This design was run with modified .lib files in place of the original ASAP7 PDK's. Gate delays, capacitances and power were changed (see the excerpt below), so these are not the results of the original ASAP7. The PDK's .lef, .gds and wire RC files are unchanged.

## config.mk

```make
export PLATFORM = asap7
export DESIGN_NAME = testvector_sequencer
export DESIGN_NICKNAME = d
export VERILOG_FILES = /design/src/rtl/tvs_pkg.sv /design/src/rtl/tvs_settle_timer.sv /design/src/rtl/testvector_sequencer.sv
export SDC_FILE = /design/constraint.sdc
export NUM_CORES = 1
export LEC_CHECK = 0
export ABC_AREA = 1
export BC_NLDM_LIB_FILES = /design/modified/asap7sc7p5t_AO_RVT_FF_nldm_211120.lib /design/modified/asap7sc7p5t_INVBUF_RVT_FF_nldm_220122.lib /design/modified/asap7sc7p5t_OA_RVT_FF_nldm_211120.lib /design/modified/asap7sc7p5t_SIMPLE_RVT_FF_nldm_211120.lib /design/modified/asap7sc7p5t_SEQ_RVT_FF_nldm_220123.lib
export BUFFER_PORTS_ARGS = -buffer_cell BUFx2_ASAP7_75t_R
export CORE_MARGIN = 2
export CORE_UTILIZATION = 30
export CORNER = BC
export DETAILED_ROUTE_END_ITERATION = 16
export PLACE_DENSITY = 0.61
export RECOVER_POWER = 25
export REMOVE_ABC_BUFFERS = 1
export SLEW_MARGIN = 10
export SYNTH_ARGS = -nofsm -noshare
export SYNTH_HDL_FRONTEND = slang
export SYNTH_SLANG_ARGS = --single-unit
```

## constraint.sdc

```tcl
# times in ps, capacitances in fF
create_clock -name clk -period 250 [get_ports clk]
set_clock_uncertainty 10 [all_clocks]
set_input_delay 37.5 -clock clk [delete_from_list [all_inputs] [get_ports clk]]
set_output_delay 37.5 -clock clk [all_outputs]
set_load 3 [all_outputs]
```

## src/rtl/tvs_pkg.sv

```systemverilog
// Shared types and field helpers for the test-vector sequencer.
// Optional build macro: TVS_STOP_ON_ERROR_EN.
package tvs_pkg;

  localparam int IN_W_DEF  = 4;
  localparam int OUT_W_DEF = 7;
  localparam int TV_W      = IN_W_DEF + OUT_W_DEF;

  typedef enum logic [2:0] {
    IDLE,
    FETCH,
    APPLY,
    SETTLE,
    CHECK,
    DONE
  } tvs_state_t;

  function automatic logic [IN_W_DEF-1:0] tv_inputs(
    input logic [TV_W-1:0] w
  );
    return w[TV_W-1:OUT_W_DEF];
  endfunction

  function automatic logic [OUT_W_DEF-1:0] tv_expected(
    input logic [TV_W-1:0] w
  );
    return w[OUT_W_DEF-1:0];
  endfunction

endpackage

```

## src/rtl/tvs_settle_timer.sv

```systemverilog
// Loadable down-counter with zero flag; paces the DUT settle window.
// Used by testvector_sequencer (optional macro: TVS_STOP_ON_ERROR_EN).
module tvs_settle_timer #(
  parameter int W = 8
) (
  input  logic         clk,
  input  logic         reset,
  input  logic         load,
  input  logic [W-1:0] load_val,
  input  logic         dec,
  output logic         zero
);

  logic [W-1:0] cnt;

  always_ff @(posedge clk) begin
    if (!reset) begin
      cnt <= '0;
    end else if (load) begin
      cnt <= load_val;
    end else if (dec && cnt != '0) begin
      cnt <= cnt - 1'b1;
    end
  end

  assign zero = (cnt == '0);

endmodule

```

## src/rtl/testvector_sequencer.sv

```systemverilog
// On-chip self-test controller: walks a vector ROM, drives and checks a DUT.
// Optional macro TVS_STOP_ON_ERROR_EN: halt on first mismatch, report it.
module testvector_sequencer
  import tvs_pkg::*;
#(
  parameter int IN_W          = IN_W_DEF,
  parameter int OUT_W         = OUT_W_DEF,
  parameter int ADDR_W        = 8,
  parameter int SETTLE_CYCLES = 2,
  parameter int ERR_W         = 16
) (
  input  logic                  clk,
  input  logic                  reset,
  input  logic                  start,
  input  logic [ADDR_W:0]       num_vectors,
  output logic [ADDR_W-1:0]     vec_addr,
  input  logic [IN_W+OUT_W-1:0] vec_data,
  output logic [IN_W-1:0]       dut_in,
  input  logic [OUT_W-1:0]      dut_out,
  output logic                  busy,
  output logic                  done,
  output logic                  pass,
  output logic [ERR_W-1:0]      error_count,
  output logic [ADDR_W:0]       vector_count
`ifdef TVS_STOP_ON_ERROR_EN
  ,
  output logic [ADDR_W-1:0]     fail_index,
  output logic [OUT_W-1:0]      fail_value
`endif
);

  localparam int TW = IN_W + OUT_W;
  localparam logic [ADDR_W:0] MAXN =
    {1'b1, {ADDR_W{1'b0}}};
  localparam logic [7:0] SETTLE_LD =
    8'(SETTLE_CYCLES - 1);

  tvs_state_t state, nstate;

  logic [ADDR_W:0]   count;
  logic [ADDR_W:0]   clamped;
  logic [ADDR_W-1:0] index;
  logic [OUT_W-1:0]  expected;
  logic              start_ok;
  logic              mismatch;
  logic              last;
  logic              stop_hit;
  logic              tmr_zero;

  assign start_ok = start &&
    (state == IDLE || state == DONE);
  assign clamped  = (num_vectors > MAXN) ?
    MAXN : num_vectors;
  assign mismatch = (dut_out != expected);
  assign last     = ({1'b0, index} == count - 1'b1);

`ifdef TVS_STOP_ON_ERROR_EN
  assign stop_hit = mismatch;
`else
  assign stop_hit = 1'b0;
`endif

  assign vec_addr = index;
  assign done     = (state == DONE);
  assign busy     = (state == FETCH) ||
                    (state == APPLY) ||
                    (state == SETTLE) ||
                    (state == CHECK);
  assign pass     = done && (error_count == '0);

  tvs_settle_timer #(.W(8)) u_timer (
    .clk      (clk),
    .reset    (reset),
    .load     (state == APPLY),
    .load_val (SETTLE_LD),
    .dec      (state == SETTLE),
    .zero     (tmr_zero)
  );

  always_ff @(posedge clk) begin
    if (!reset) begin
      state <= IDLE;
    end else begin
      state <= nstate;
    end
  end

  always_comb begin
    nstate = state;
    unique case (state)
      IDLE, DONE: begin
        if (start) begin
          nstate = (clamped == '0) ? DONE : FETCH;
        end
      end
      FETCH:  nstate = APPLY;
      APPLY:  nstate = SETTLE;
      SETTLE: begin
        if (tmr_zero) nstate = CHECK;
      end
      CHECK: begin
        nstate = (last || stop_hit) ? DONE : FETCH;
      end
      default: nstate = IDLE;
    endcase
  end

  always_ff @(posedge clk) begin
    if (!reset) begin
      count        <= '0;
      index        <= '0;
      expected     <= '0;
      dut_in       <= '0;
      error_count  <= '0;
      vector_count <= '0;
`ifdef TVS_STOP_ON_ERROR_EN
      fail_index   <= '0;
      fail_value   <= '0;
`endif
    end else begin
      if (start_ok) begin
        count        <= clamped;
        index        <= '0;
        error_count  <= '0;
        vector_count <= '0;
`ifdef TVS_STOP_ON_ERROR_EN
        fail_index   <= '0;
        fail_value   <= '0;
`endif
      end
      if (state == APPLY) begin
        dut_in   <= vec_data[TW-1:OUT_W];
        expected <= vec_data[OUT_W-1:0];
      end
      if (state == CHECK) begin
        if (mismatch && error_count != '1) begin
          error_count <= error_count + 1'b1;
        end
        vector_count <= vector_count + 1'b1;
        if (nstate == FETCH) begin
          index <= index + 1'b1;
        end
`ifdef TVS_STOP_ON_ERROR_EN
        if (mismatch) begin
          fail_index <= index;
          fail_value <= dut_out;
        end
`endif
      end
    end
  end

endmodule

```

## asap7_excerpts/config.mk

```make
# Some lines of asap7/config.mk
# A value set with ?= is a default, which the design's own settings replace.
export DONT_USE_CELLS          = *x1p*_ASAP7* *xp*_ASAP7*
export DONT_USE_CELLS          += SDF* ICG*
export PLACE_DENSITY ?= 0.60
export MIN_ROUTING_LAYER       ?= M2
export MIN_CLK_ROUTING_LAYER   ?= M4
export MAX_ROUTING_LAYER       ?= M7
```

## asap7_excerpts/tech.lef

```lef
# Some lines of asap7/lef/asap7_tech_1x_201209.lef
LAYER M1
  TYPE ROUTING ;
  DIRECTION VERTICAL ;
  PITCH 0.036 ;
  WIDTH 0.018 ;
END M1
LAYER M2
  TYPE ROUTING ;
  DIRECTION HORIZONTAL ;
  WIDTH 0.018 ;
  PITCH 0.045 0.036 ;
END M2
LAYER M3
  TYPE ROUTING ;
  DIRECTION VERTICAL ;
  PITCH 0.036 ;
  WIDTH 0.018 ;
END M3
LAYER M4
  TYPE ROUTING ;
  DIRECTION HORIZONTAL ;
  PITCH 0.048 ;
  WIDTH 0.024 ;
END M4
LAYER M5
  TYPE ROUTING ;
  DIRECTION VERTICAL ;
  PITCH 0.048 ;
  WIDTH 0.024 ;
END M5
LAYER M6
  TYPE ROUTING ;
  DIRECTION HORIZONTAL ;
  PITCH 0.064 ;
  WIDTH 0.032 ;
END M6
LAYER M7
  TYPE ROUTING ;
  DIRECTION VERTICAL ;
  PITCH 0.064 ;
  WIDTH 0.032 ;
  TYPE ROUTING ;
  DIRECTION VERTICAL ;
END M7
# Some lines of asap7/lef/asap7sc7p5t_28_R_1x_220121a.lef
SITE asap7sc7p5t
  CLASS CORE ;
  SIZE 0.054 BY 0.270 ;
END asap7sc7p5t
```

## asap7_excerpts/setRC.tcl

```tcl
# Some lines of asap7/setRC.tcl
# kohm/um and fF/um, for estimates until the routed wires are extracted.
set_layer_rc -layer M2 -resistance 4.62311E-02 -capacitance 1.84542E-01
set_layer_rc -layer M3 -resistance 3.63251E-02 -capacitance 1.53955E-01
set_layer_rc -layer M4 -resistance 2.03083E-02 -capacitance 1.89434E-01
set_layer_rc -layer M5 -resistance 1.93005E-02 -capacitance 1.71593E-01
set_layer_rc -layer M6 -resistance 1.18619E-02 -capacitance 1.76146E-01
set_layer_rc -layer M7 -resistance 1.25311E-02 -capacitance 1.47030E-01
set_wire_rc -signal -resistance 3.23151E-02 -capacitance 1.73323E-01
set_wire_rc -clock -resistance 5.13971E-02 -capacitance 1.44549E-01
```

## asap7_excerpts/modified/cells.lib

```liberty
/* modified .lib (not the original values) */
/* Excerpt of the modified library that the flow read. It holds, for a selection of cell families,
   the type with the most total area after synthesis. It also covers part of the worst setup path
   after synthesis. Some of that path's arcs have their delay table, with only the index points near
   the path's slews and loads. Of an arc's conditions, only those that set its delay on the path are
   kept. Further tables are examples, with their first few index points only. Units and nominal
   conditions, the same in each file, are given once. Everything else is left out. */
/* /design/modified/asap7sc7p5t_AO_RVT_FF_nldm_211120.lib (modified) */
library (asap7sc7p5t_AO_RVT_FF_nldm_211120) {
  delay_model : table_lookup;
  capacitive_load_unit (1,ff);
  leakage_power_unit : "1pW";
  time_unit : "1ps";
  voltage_unit : "1V";
  input_threshold_pct_fall : 50;
  input_threshold_pct_rise : 50;
  nom_voltage : 0.77;
  output_threshold_pct_fall : 50;
  output_threshold_pct_rise : 50;
  slew_lower_threshold_pct_fall : 10;
  slew_lower_threshold_pct_rise : 10;
  slew_upper_threshold_pct_fall : 90;
  slew_upper_threshold_pct_rise : 90;
  lu_table_template (delay_template_7x7_x1) {
    variable_1 : input_net_transition;
    variable_2 : total_output_net_capacitance;
  }
  cell (AO21x1_ASAP7_75t_R) {
    area : 0.08748;
    leakage_power () {
      value : 88.5763;
    }
    pin (Y) {
      direction : output;
      function : "(A1 * A2) + (B)";
      max_capacitance : 46.08;
    }
    pin (A1) {
      direction : input;
      capacitance : 0.79981;
    }
    pin (A2) {
      direction : input;
      capacitance : 0.818083;
    }
    pin (B) {
      direction : input;
      capacitance : 0.818457;
    }
  }
  cell (AO21x2_ASAP7_75t_R) {
    area : 0.10206;
    pin (Y) {
      direction : output;
      function : "(A1 * A2) + (B)";
      max_capacitance : 92.16;
      timing () {
        related_pin : "B";
        timing_sense : positive_unate;
        timing_type : combinational;
        when : "(!A1 * A2)";
        cell_rise (delay_template_7x7_x1) {
          index_1 ("5, 10");
          index_2 ("2.88, 5.76, 11.52, 23.04");
          values ( \
            "12.9588, 16.6907, 23.805, 37.839", \
            "14.4048, 18.1393, 25.2633, 39.301" \
          );
        }
      }
    }
    pin (A1) {
      direction : input;
      capacitance : 0.799329;
    }
    pin (A2) {
      direction : input;
      capacitance : 0.81987;
    }
    pin (B) {
      direction : input;
      capacitance : 0.820196;
    }
  }
}
/* /design/modified/asap7sc7p5t_INVBUF_RVT_FF_nldm_220122.lib (modified) */
library (asap7sc7p5t_INVBUF_RVT_FF_nldm_211120) {
  lu_table_template (delay_template_7x7_x1) {
    variable_1 : input_net_transition;
    variable_2 : total_output_net_capacitance;
  }
  cell (BUFx2_ASAP7_75t_R) {
    area : 0.0729;
    leakage_power () {
      value : 58.2757;
    }
    pin (Y) {
      direction : output;
      function : "A";
      max_capacitance : 92.16;
    }
    pin (A) {
      direction : input;
      capacitance : 0.646287;
    }
  }
  cell (BUFx6f_ASAP7_75t_R) {
    area : 0.1458;
    pin (Y) {
      direction : output;
      function : "A";
      max_capacitance : 184.32;
      timing () {
        related_pin : "A";
        timing_sense : positive_unate;
        timing_type : combinational;
        cell_rise (delay_template_7x7_x1) {
          index_1 ("10, 20");
          index_2 ("2.88, 5.76, 11.52");
          values ( \
            "11.6072, 13.1452, 15.7951", \
            "13.9143, 15.4701, 18.1315" \
          );
        }
      }
    }
    pin (A) {
      direction : input;
      capacitance : 1.49314;
    }
  }
  cell (INVx1_ASAP7_75t_R) {
    area : 0.04374;
    leakage_power () {
      value : 24.136;
    }
    pin (Y) {
      direction : output;
      function : "!A";
      max_capacitance : 46.08;
    }
    pin (A) {
      direction : input;
      capacitance : 0.635856;
    }
  }
  cell (INVx3_ASAP7_75t_R) {
    area : 0.0729;
    pin (Y) {
      direction : output;
      function : "!A";
      max_capacitance : 92.16;
      timing () {
        related_pin : "A";
        timing_sense : negative_unate;
        timing_type : combinational;
        cell_rise (delay_template_7x7_x1) {
          index_1 ("40, 80");
          index_2 ("2.88, 5.76");
          values ( \
            "13.9271, 19.1881", \
            "18.7005, 25.8105" \
          );
        }
      }
    }
    pin (A) {
      direction : input;
      capacitance : 1.82229;
    }
  }
}
/* /design/modified/asap7sc7p5t_OA_RVT_FF_nldm_211120.lib (modified) */
library (asap7sc7p5t_OA_RVT_FF_nldm_211120) {
  lu_table_template (delay_template_7x7_x1) {
    variable_1 : input_net_transition;
    variable_2 : total_output_net_capacitance;
  }
  cell (OA211x2_ASAP7_75t_R) {
    area : 0.11664;
    leakage_power () {
      value : 120.857;
    }
    pin (Y) {
      direction : output;
      function : "(A1 * B * C) + (A2 * B * C)";
      max_capacitance : 92.16;
      timing () {
        related_pin : "A1";
        timing_sense : positive_unate;
        timing_type : combinational;
        cell_rise (delay_template_7x7_x1) {
          index_1 ("5, 10, 20");
          index_2 ("1.44, 2.88, 5.76");
          values ( \
            "25.3603, 29.139, 35.38", \
            "27.2201, 30.8734, 37.1444", \
            "30.8009, 34.5429, 40.7903" \
          );
        }
      }
    }
    pin (A1) {
      direction : input;
      capacitance : 0.611518;
    }
    pin (A2) {
      direction : input;
      capacitance : 0.644573;
    }
    pin (B) {
      direction : input;
      capacitance : 0.493829;
    }
    pin (C) {
      direction : input;
      capacitance : 0.505405;
    }
  }
}
/* /design/modified/asap7sc7p5t_SIMPLE_RVT_FF_nldm_211120.lib (modified) */
library (asap7sc7p5t_SIMPLE_RVT_FF_nldm_250407) {
  lu_table_template (delay_template_7x7) {
    variable_1 : input_net_transition;
    variable_2 : total_output_net_capacitance;
  }
  power_lut_template (power_template_7x7) {
    variable_1 : input_transition_time;
    variable_2 : total_output_net_capacitance;
  }
  cell (AND3x1_ASAP7_75t_R) {
    area : 0.08748;
    cell_leakage_power : 39.979;
    leakage_power () {
      value : 39.979;
    }
    pin (Y) {
      direction : output;
      function : "(A * B * C)";
      max_capacitance : 46.08;
      timing () {
        related_pin : "A";
        timing_sense : positive_unate;
        timing_type : combinational;
        cell_rise (delay_template_7x7) {
          index_1 ("20, 40");
          index_2 ("1.44, 2.88");
          values ( \
            "19.0839, 22.8724", \
            "22.0073, 25.8935" \
          );
        }
      }
      internal_power () {
        related_pin : "C";
        rise_power (power_template_7x7) {
          index_1 ("5, 10, 20");
          index_2 ("0.72, 1.44, 2.88");
          values ( \
            "0.706144, 0.72532, 0.748461", \
            "0.685322, 0.704291, 0.727504", \
            "0.666003, 0.678413, 0.699091" \
          );
        }
      }
    }
    pin (A) {
      direction : input;
      capacitance : 0.607589;
    }
    pin (B) {
      direction : input;
      capacitance : 0.569576;
    }
    pin (C) {
      direction : input;
      capacitance : 0.600238;
    }
  }
  cell (NAND2x1_ASAP7_75t_R) {
    area : 0.08748;
    cell_leakage_power : 71.5623;
    leakage_power () {
      value : 71.5623;
    }
    pin (Y) {
      direction : output;
      function : "(!A) + (!B)";
      max_capacitance : 46.08;
    }
    pin (A) {
      direction : input;
      capacitance : 1.01424;
    }
    pin (B) {
      direction : input;
      capacitance : 1.01572;
    }
  }
  cell (NAND2x2_ASAP7_75t_R) {
    area : 0.1458;
    pin (Y) {
      direction : output;
      function : "(!A) + (!B)";
      max_capacitance : 92.16;
      timing () {
        related_pin : "A";
        timing_sense : negative_unate;
        timing_type : combinational;
        cell_rise (delay_template_7x7) {
          index_1 ("10, 20");
          index_2 ("1.44, 2.88");
          values ( \
            "10.0965, 12.2888", \
            "13.2032, 15.8273" \
          );
        }
      }
    }
    pin (A) {
      direction : input;
      capacitance : 1.97314;
    }
    pin (B) {
      direction : input;
      capacitance : 2.08845;
    }
  }
  cell (NOR2x1_ASAP7_75t_R) {
    area : 0.08748;
    cell_leakage_power : 43.1205;
    leakage_power () {
      value : 43.1205;
    }
    pin (Y) {
      direction : output;
      function : "(!A * !B)";
      max_capacitance : 46.08;
      timing () {
        related_pin : "A";
        timing_sense : negative_unate;
        timing_type : combinational;
        cell_rise (delay_template_7x7) {
          index_1 ("5, 10");
          index_2 ("0.72, 1.44");
          values ( \
            "9.67885, 12.3736", \
            "11.4174, 14.1981" \
          );
        }
      }
    }
    pin (A) {
      direction : input;
      capacitance : 1.06765;
    }
    pin (B) {
      direction : input;
      capacitance : 1.08211;
    }
  }
  cell (OR4x1_ASAP7_75t_R) {
    area : 0.10206;
    cell_leakage_power : 43.7057;
    leakage_power () {
      value : 43.7057;
    }
    pin (Y) {
      direction : output;
      function : "(A) + (B) + (C) + (D)";
      max_capacitance : 46.08;
      timing () {
        related_pin : "A";
        timing_sense : positive_unate;
        timing_type : combinational;
        cell_rise (delay_template_7x7) {
          index_1 ("5, 10, 20");
          index_2 ("0.72, 1.44");
          values ( \
            "10.1698, 12.2696", \
            "11.6229, 13.7252", \
            "13.6259, 15.7701" \
          );
        }
      }
    }
    pin (A) {
      direction : input;
      capacitance : 0.794885;
    }
    pin (B) {
      direction : input;
      capacitance : 0.74251;
    }
    pin (C) {
      direction : input;
      capacitance : 0.740924;
    }
    pin (D) {
      direction : input;
      capacitance : 0.762836;
    }
  }
  cell (XOR2x2_ASAP7_75t_R) {
    area : 0.16038;
    cell_leakage_power : 115.136;
    leakage_power () {
      value : 115.136;
    }
    pin (Y) {
      direction : output;
      function : "(A * !B) + (!A * B)";
      max_capacitance : 92.16;
      timing () {
        related_pin : "A";
        timing_sense : non_unate;
        timing_type : combinational;
        cell_rise (delay_template_7x7) {
          index_1 ("5, 10, 20");
          index_2 ("1.44, 2.88");
          values ( \
            "21.3585, 23.7489", \
            "22.7152, 25.1094", \
            "25.0748, 27.471" \
          );
        }
      }
      internal_power () {
        related_pin : "B";
        rise_power (power_template_7x7) {
          index_1 ("5, 10, 20");
          index_2 ("1.44, 2.88, 5.76");
          values ( \
            "1.48335, 1.49884, 1.5244", \
            "1.46931, 1.48793, 1.50815", \
            "1.46135, 1.47882, 1.50148" \
          );
        }
      }
    }
    pin (A) {
      direction : input;
      capacitance : 0.946035;
    }
    pin (B) {
      direction : input;
      capacitance : 1.02765;
    }
  }
}
/* /design/modified/asap7sc7p5t_SEQ_RVT_FF_nldm_220123.lib (modified) */
library (asap7sc7p5t_SEQ_RVT_FF_nldm_220123) {
  lu_table_template (delay_template_7x7) {
    variable_1 : input_net_transition;
    variable_2 : total_output_net_capacitance;
  }
  power_lut_template (passive_power_template_7x1) {
    variable_1 : input_transition_time;
  }
  cell (DFFHQNx1_ASAP7_75t_R) {
    area : 0.2916;
    leakage_power () {
      value : 105.489;
    }
    pin (QN) {
      direction : output;
      function : "IQN";
      max_capacitance : 46.08;
      timing () {
        related_pin : "CLK";
        timing_sense : non_unate;
        timing_type : rising_edge;
        cell_fall (delay_template_7x7) {
          index_1 ("5, 10, 20");
          index_2 ("2.88, 5.76, 11.52");
          values ( \
            "59.023, 71.6042, 92.5884", \
            "61.1949, 73.7747, 94.738", \
            "65.043, 77.6269, 98.6332" \
          );
        }
      }
    }
    pin (CLK) {
      direction : input;
      capacitance : 0.485469;
      internal_power () {
        when : "(!D * !QN)";
        fall_power (passive_power_template_7x1) {
          index_1 ("5, 10");
          values ( \
            "1.35039, 1.33949" \
          );
        }
      }
    }
    pin (D) {
      direction : input;
      capacitance : 0.577855;
    }
    ff (IQN,IQNN) {
      clocked_on : "CLK";
      next_state : "!D";
    }
  }
}
```

Results with the modified .lib:
### The excerpt's cells in the synthesized netlist

Cells by type:

| cell | number | area of all instances (µm²) |
|---|---|---|
| DFFHQNx1 | 64 | 18.662 |
| XOR2x2 | 25 | 4.010 |
| AND3x1 | 42 | 3.674 |
| AO21x1 | 38 | 3.324 |
| INVx1 | 60 | 2.624 |
| OA211x2 | 21 | 2.449 |
| NAND2x1 | 27 | 2.362 |
| NOR2x1 | 23 | 2.012 |
| BUFx2 | 10 | 0.729 |
| BUFx6f | 3 | 0.437 |
| NAND2x2 | 3 | 0.437 |
| OR4x1 | 2 | 0.204 |
| AO21x2 | 1 | 0.102 |
| INVx3 | 1 | 0.073 |
| other types (20) | 102 | 11.416 |
| total | 422 | 52.517 |

### Slew, load and delay along the worst setup path after synthesis

Ideal clock, no wire load.

| start of the path | value |
|---|---|
| path kind | register -> register |
| launch clock arrival | 0.0 ps |

Arc by arc:

| cell | timing arc | edges | slew at the input (ps) | fanout | output load (fF) | cell delay (ps) |
|---|---|---|---|---|---|---|
| DFFHQNx1 | CLK->QN | rise->fall | 0.0 | 4 | 4.05 | 62.0 |
| INVx3 | A->Y | fall->rise | 42.9 | 5 | 4.71 | 17.7 |
| AND3x1 | A->Y | rise->rise | 21.5 | 1 | 1.49 | 19.4 |
| BUFx6f | A->Y | rise->rise | 12.0 | 4 | 4.94 | 13.2 |
| AO21x2 | B->Y | rise->rise | 7.6 | 9 | 6.73 | 18.7 |
| AND3x1 | A->Y | rise->rise | 22.4 | 1 | 1.49 | 19.6 |
| BUFx6f | A->Y | rise->rise | 11.7 | 10 | 7.57 | 14.4 |
| NAND2x2 | B->Y | rise->fall | 10.0 | 1 | 1.91 | 7.5 |
| NAND2x2 | A->Y | fall->rise | 10.2 | 1 | 1.60 | 10.4 |
| AOI21x1 | B->Y | rise->fall | 11.6 | 7 | 6.45 | 16.2 |
| BUFx6f | A->Y | fall->fall | 30.5 | 10 | 12.55 | 21.5 |
| NAND3x1 | A->Y | fall->rise | 13.4 | 1 | 0.60 | 9.9 |
| AND3x2 | C->Y | rise->rise | 14.9 | 1 | 0.58 | 17.4 |

| at the end point | value |
|---|---|
| arrival | 247.9 ps |
| required time | 218.6 ps |
| path slack | -29.2 ps |

Results with the modified .lib:
==> reports/metrics.csv <==
metric;value;unit
max_slew_margin;77.2;%
placed_area;63.3;um2
period_minus_slack;259;ps
reg2reg_slack;-9;ps
cts_root_buffer;BUFx4;
ys_ff_latch;64;
grt_pass1_wl;1.88;mm
detail-route-antenna-nets;0;
max-clock-path-buffers;2;
worstSetupPathType;reg -> reg;
fillCellCount;847;
final_common_cell;BUFx2;
rsz0062_at_grt;yes;
hold_class;in -> reg;
globalRouteTotalUtil;4.88;%
outcome;finished, violations left;
finalHoldViolations;0;
area_growth;25.8;%
setup_viol;9;
cts_tree;built;
synth.distinct_cells;34;
die_area;297;um2
fp-row-count;48;
power_density;23600;mW/mm2
wire_per_inst;1.84;um
routabilityCongestion;0.545;
chipWidth;17.2;um
wl;1.19;mm
p_sw_share;17.2;%
grt_pass1_vias;3908;
fin_area;66.1;um2
finalCritPeriodShare;104;%
startpoint_type;flip-flop;
clockPowerShare;29.8;%
p_leak;37.1;nW
comb_power_share;20.3;%
p_sw;0.268;mW
fmax;3860;MHz
worst_slack;-9.30;ps
vias;4053;
cts_made_buffers;9;
finalMaxSlewViolations;0;
worstMarginPinSlew;73.1;ps
ios;70;
syn_area;52.5;um2
grt_max_degree;28;
ys_seq_area_share;35.5;%
clk_pin_slew;14;ps
core_area;171;um2
synth.avg_cell_area;0.124;um2
fin_hold_ws;3.74;ps
die_h;17.2;um
netlist_instances;422;
cp_max_fo;4;
overflow;0;
initial_core_util;30.8;%
power.internal;1.29;mW
drive_gt1_share;44.2;%
critical_path_arrival;277;ps
violations;setup timing;
drt_iter0_markers;90;
cts.htree.levels;3;
portBuffers;69;
vias_per_cell;6.27;
cts_num_sinks;64;
hpwl;933;um
pwr-share-seq;49.8;%
ir_worst_vdd;4870;uV
first_pass_iters;4;
diodes;0;
required;268;ps
yosysWarningCount;1;
nets;575;
cap_viol_max_count;0;
clock_latency;43;ps
cp-end-kind;flip-flop;
final_cell_mix;BUFx2, DFFHQNx1, INVx1;
drc;0;
## registers in the layout, summed over array words and instances, names as in the netlist
name / count
error_count: 16
expected: 7
u_timer.cnt: 8
count: 9
vector_count: 9
state: 3
vec_addr: 8
dut_in: 4
## repair_timing
item / CTS / global route
resized for setup: 0 / 3
endpoints found under the hold margin: 8 / 0
hold buffers: 8 / 0
endpoints found under the setup margin: 8 / 12
pin swaps: 0 / 2
setup buffers: 0 / 3
gates cloned: 0 / 0
## power groups by stage
stage	sequential, mW	combinational, mW	clock (mW)
floorplan	0.802	0.205	0
global placement	0.801	0.308	0
detailed placement	0.801	0.309	0
CTS	0.777	0.315	0.470
global route	0.777	0.327	0.482
finish	0.777	0.317	0.464
## layout make-up
cell class	count	area (um2)	area share, %
timing repair buffer	130	10.5	15.9
tap	96	2.80	4.24
sequential	64	18.7	28.2
multi-input combinational	278	29.6	44.8
clock inverter	2	0.0875	0.132
clock buffer	14	1.68	2.54
inverter	62	2.76	4.17
## cell usage after synthesis
cell	instances	area, um2
INVx3	1	0.0729
NAND2x1	27	2.36
AOI211x1	2	0.350
XOR2x2	25	4.01
AOI22x1	1	0.146
OA211x2	21	2.45
BUFx5	1	0.117
AO32x1	9	1.05
AOI221x1	1	0.204
XNOR2x2	3	0.481
AND2x2	23	2.01
OR2x2	1	0.0875
INVx2	1	0.0583
NOR2x2	1	0.146
DFFHQNx1	64	18.7
AND3x2	4	0.408
AND4x1	8	0.816
BUFx3	4	0.350
OR3x1	1	0.0875
AND5x1	3	0.350
AOI21x1	14	1.63
OA21x2	12	1.22
AND2x4	1	0.146
NAND3x1	8	1.28
BUFx2	10	0.729
OR4x1	2	0.204
NOR2x1	23	2.01
AO21x1	38	3.32
AO21x2	1	0.102
OAI21x1	4	0.467
BUFx6f	3	0.437
NAND2x2	3	0.437
AND3x1	42	3.67
INVx1	60	2.62
## critical path: stages, from the launching register on
cell and delay (ps):
DFFHQNx1 67, AND2x2 22, AND3x1 16, XOR2x2 22
XOR2x2 20, AND2x2 11, AND3x1 16, AOI21x1 14
BUFx3 19, AO21x1 17, AOI21x1 8
## routing by layer
layer | global-route usage [%] | vias to the layer above | wire length (um)
M3 | 9.42 | 189 | 566
M2 | 10.0 | 2141 | 453
M5 | 2.41 | 0 | 63
M6 | 0 | 0 | 0
M7 | 0 | - | 0
M4 | 2.00 | 57 | 105
M1 | - | 1666 | -
## logic make-up after synthesis
family / after synthesis / share of synthesized area [%]
AO/OA/AOI/OAI: 103 / 20.8
buffers and inverters: 80 / 8.36
AND/OR/NAND/NOR: 147 / 26.7
XOR/XNOR: 28 / 8.55
flip-flops: 64 / 35.5
## through the flow
step / utilization [%] / total power [mW] / setup TNS (ps) / cells / setup slack (ps)
floorplan: - / 1.01 / -1434 / 404 / -68.2
global placement: 37.1 / 1.11 / -59.7 / 619 / -10.6
detailed placement: 37.1 / 1.11 / -82.5 / 619 / -14.4
CTS: 38.5 / 1.56 / -55.1 / 643 / -8.59
global route: 38.7 / 1.59 / -122 / 646 / -16.4
finish: 38.7 / 1.56 / -60.4 / 646 / -9.30
## path summary, 6_finish.rpt
check / start / end / depth (start not counted)
min: num_vectors[3] / count[3] / 3
max: count[1] / vec_addr[0] / 10
min reg2reg: u_timer.cnt[7] / u_timer.cnt[7] / 2
max reg2reg: count[1] / vec_addr[0] / 10
No activity file was read; power rests on OpenSTA's default activity.
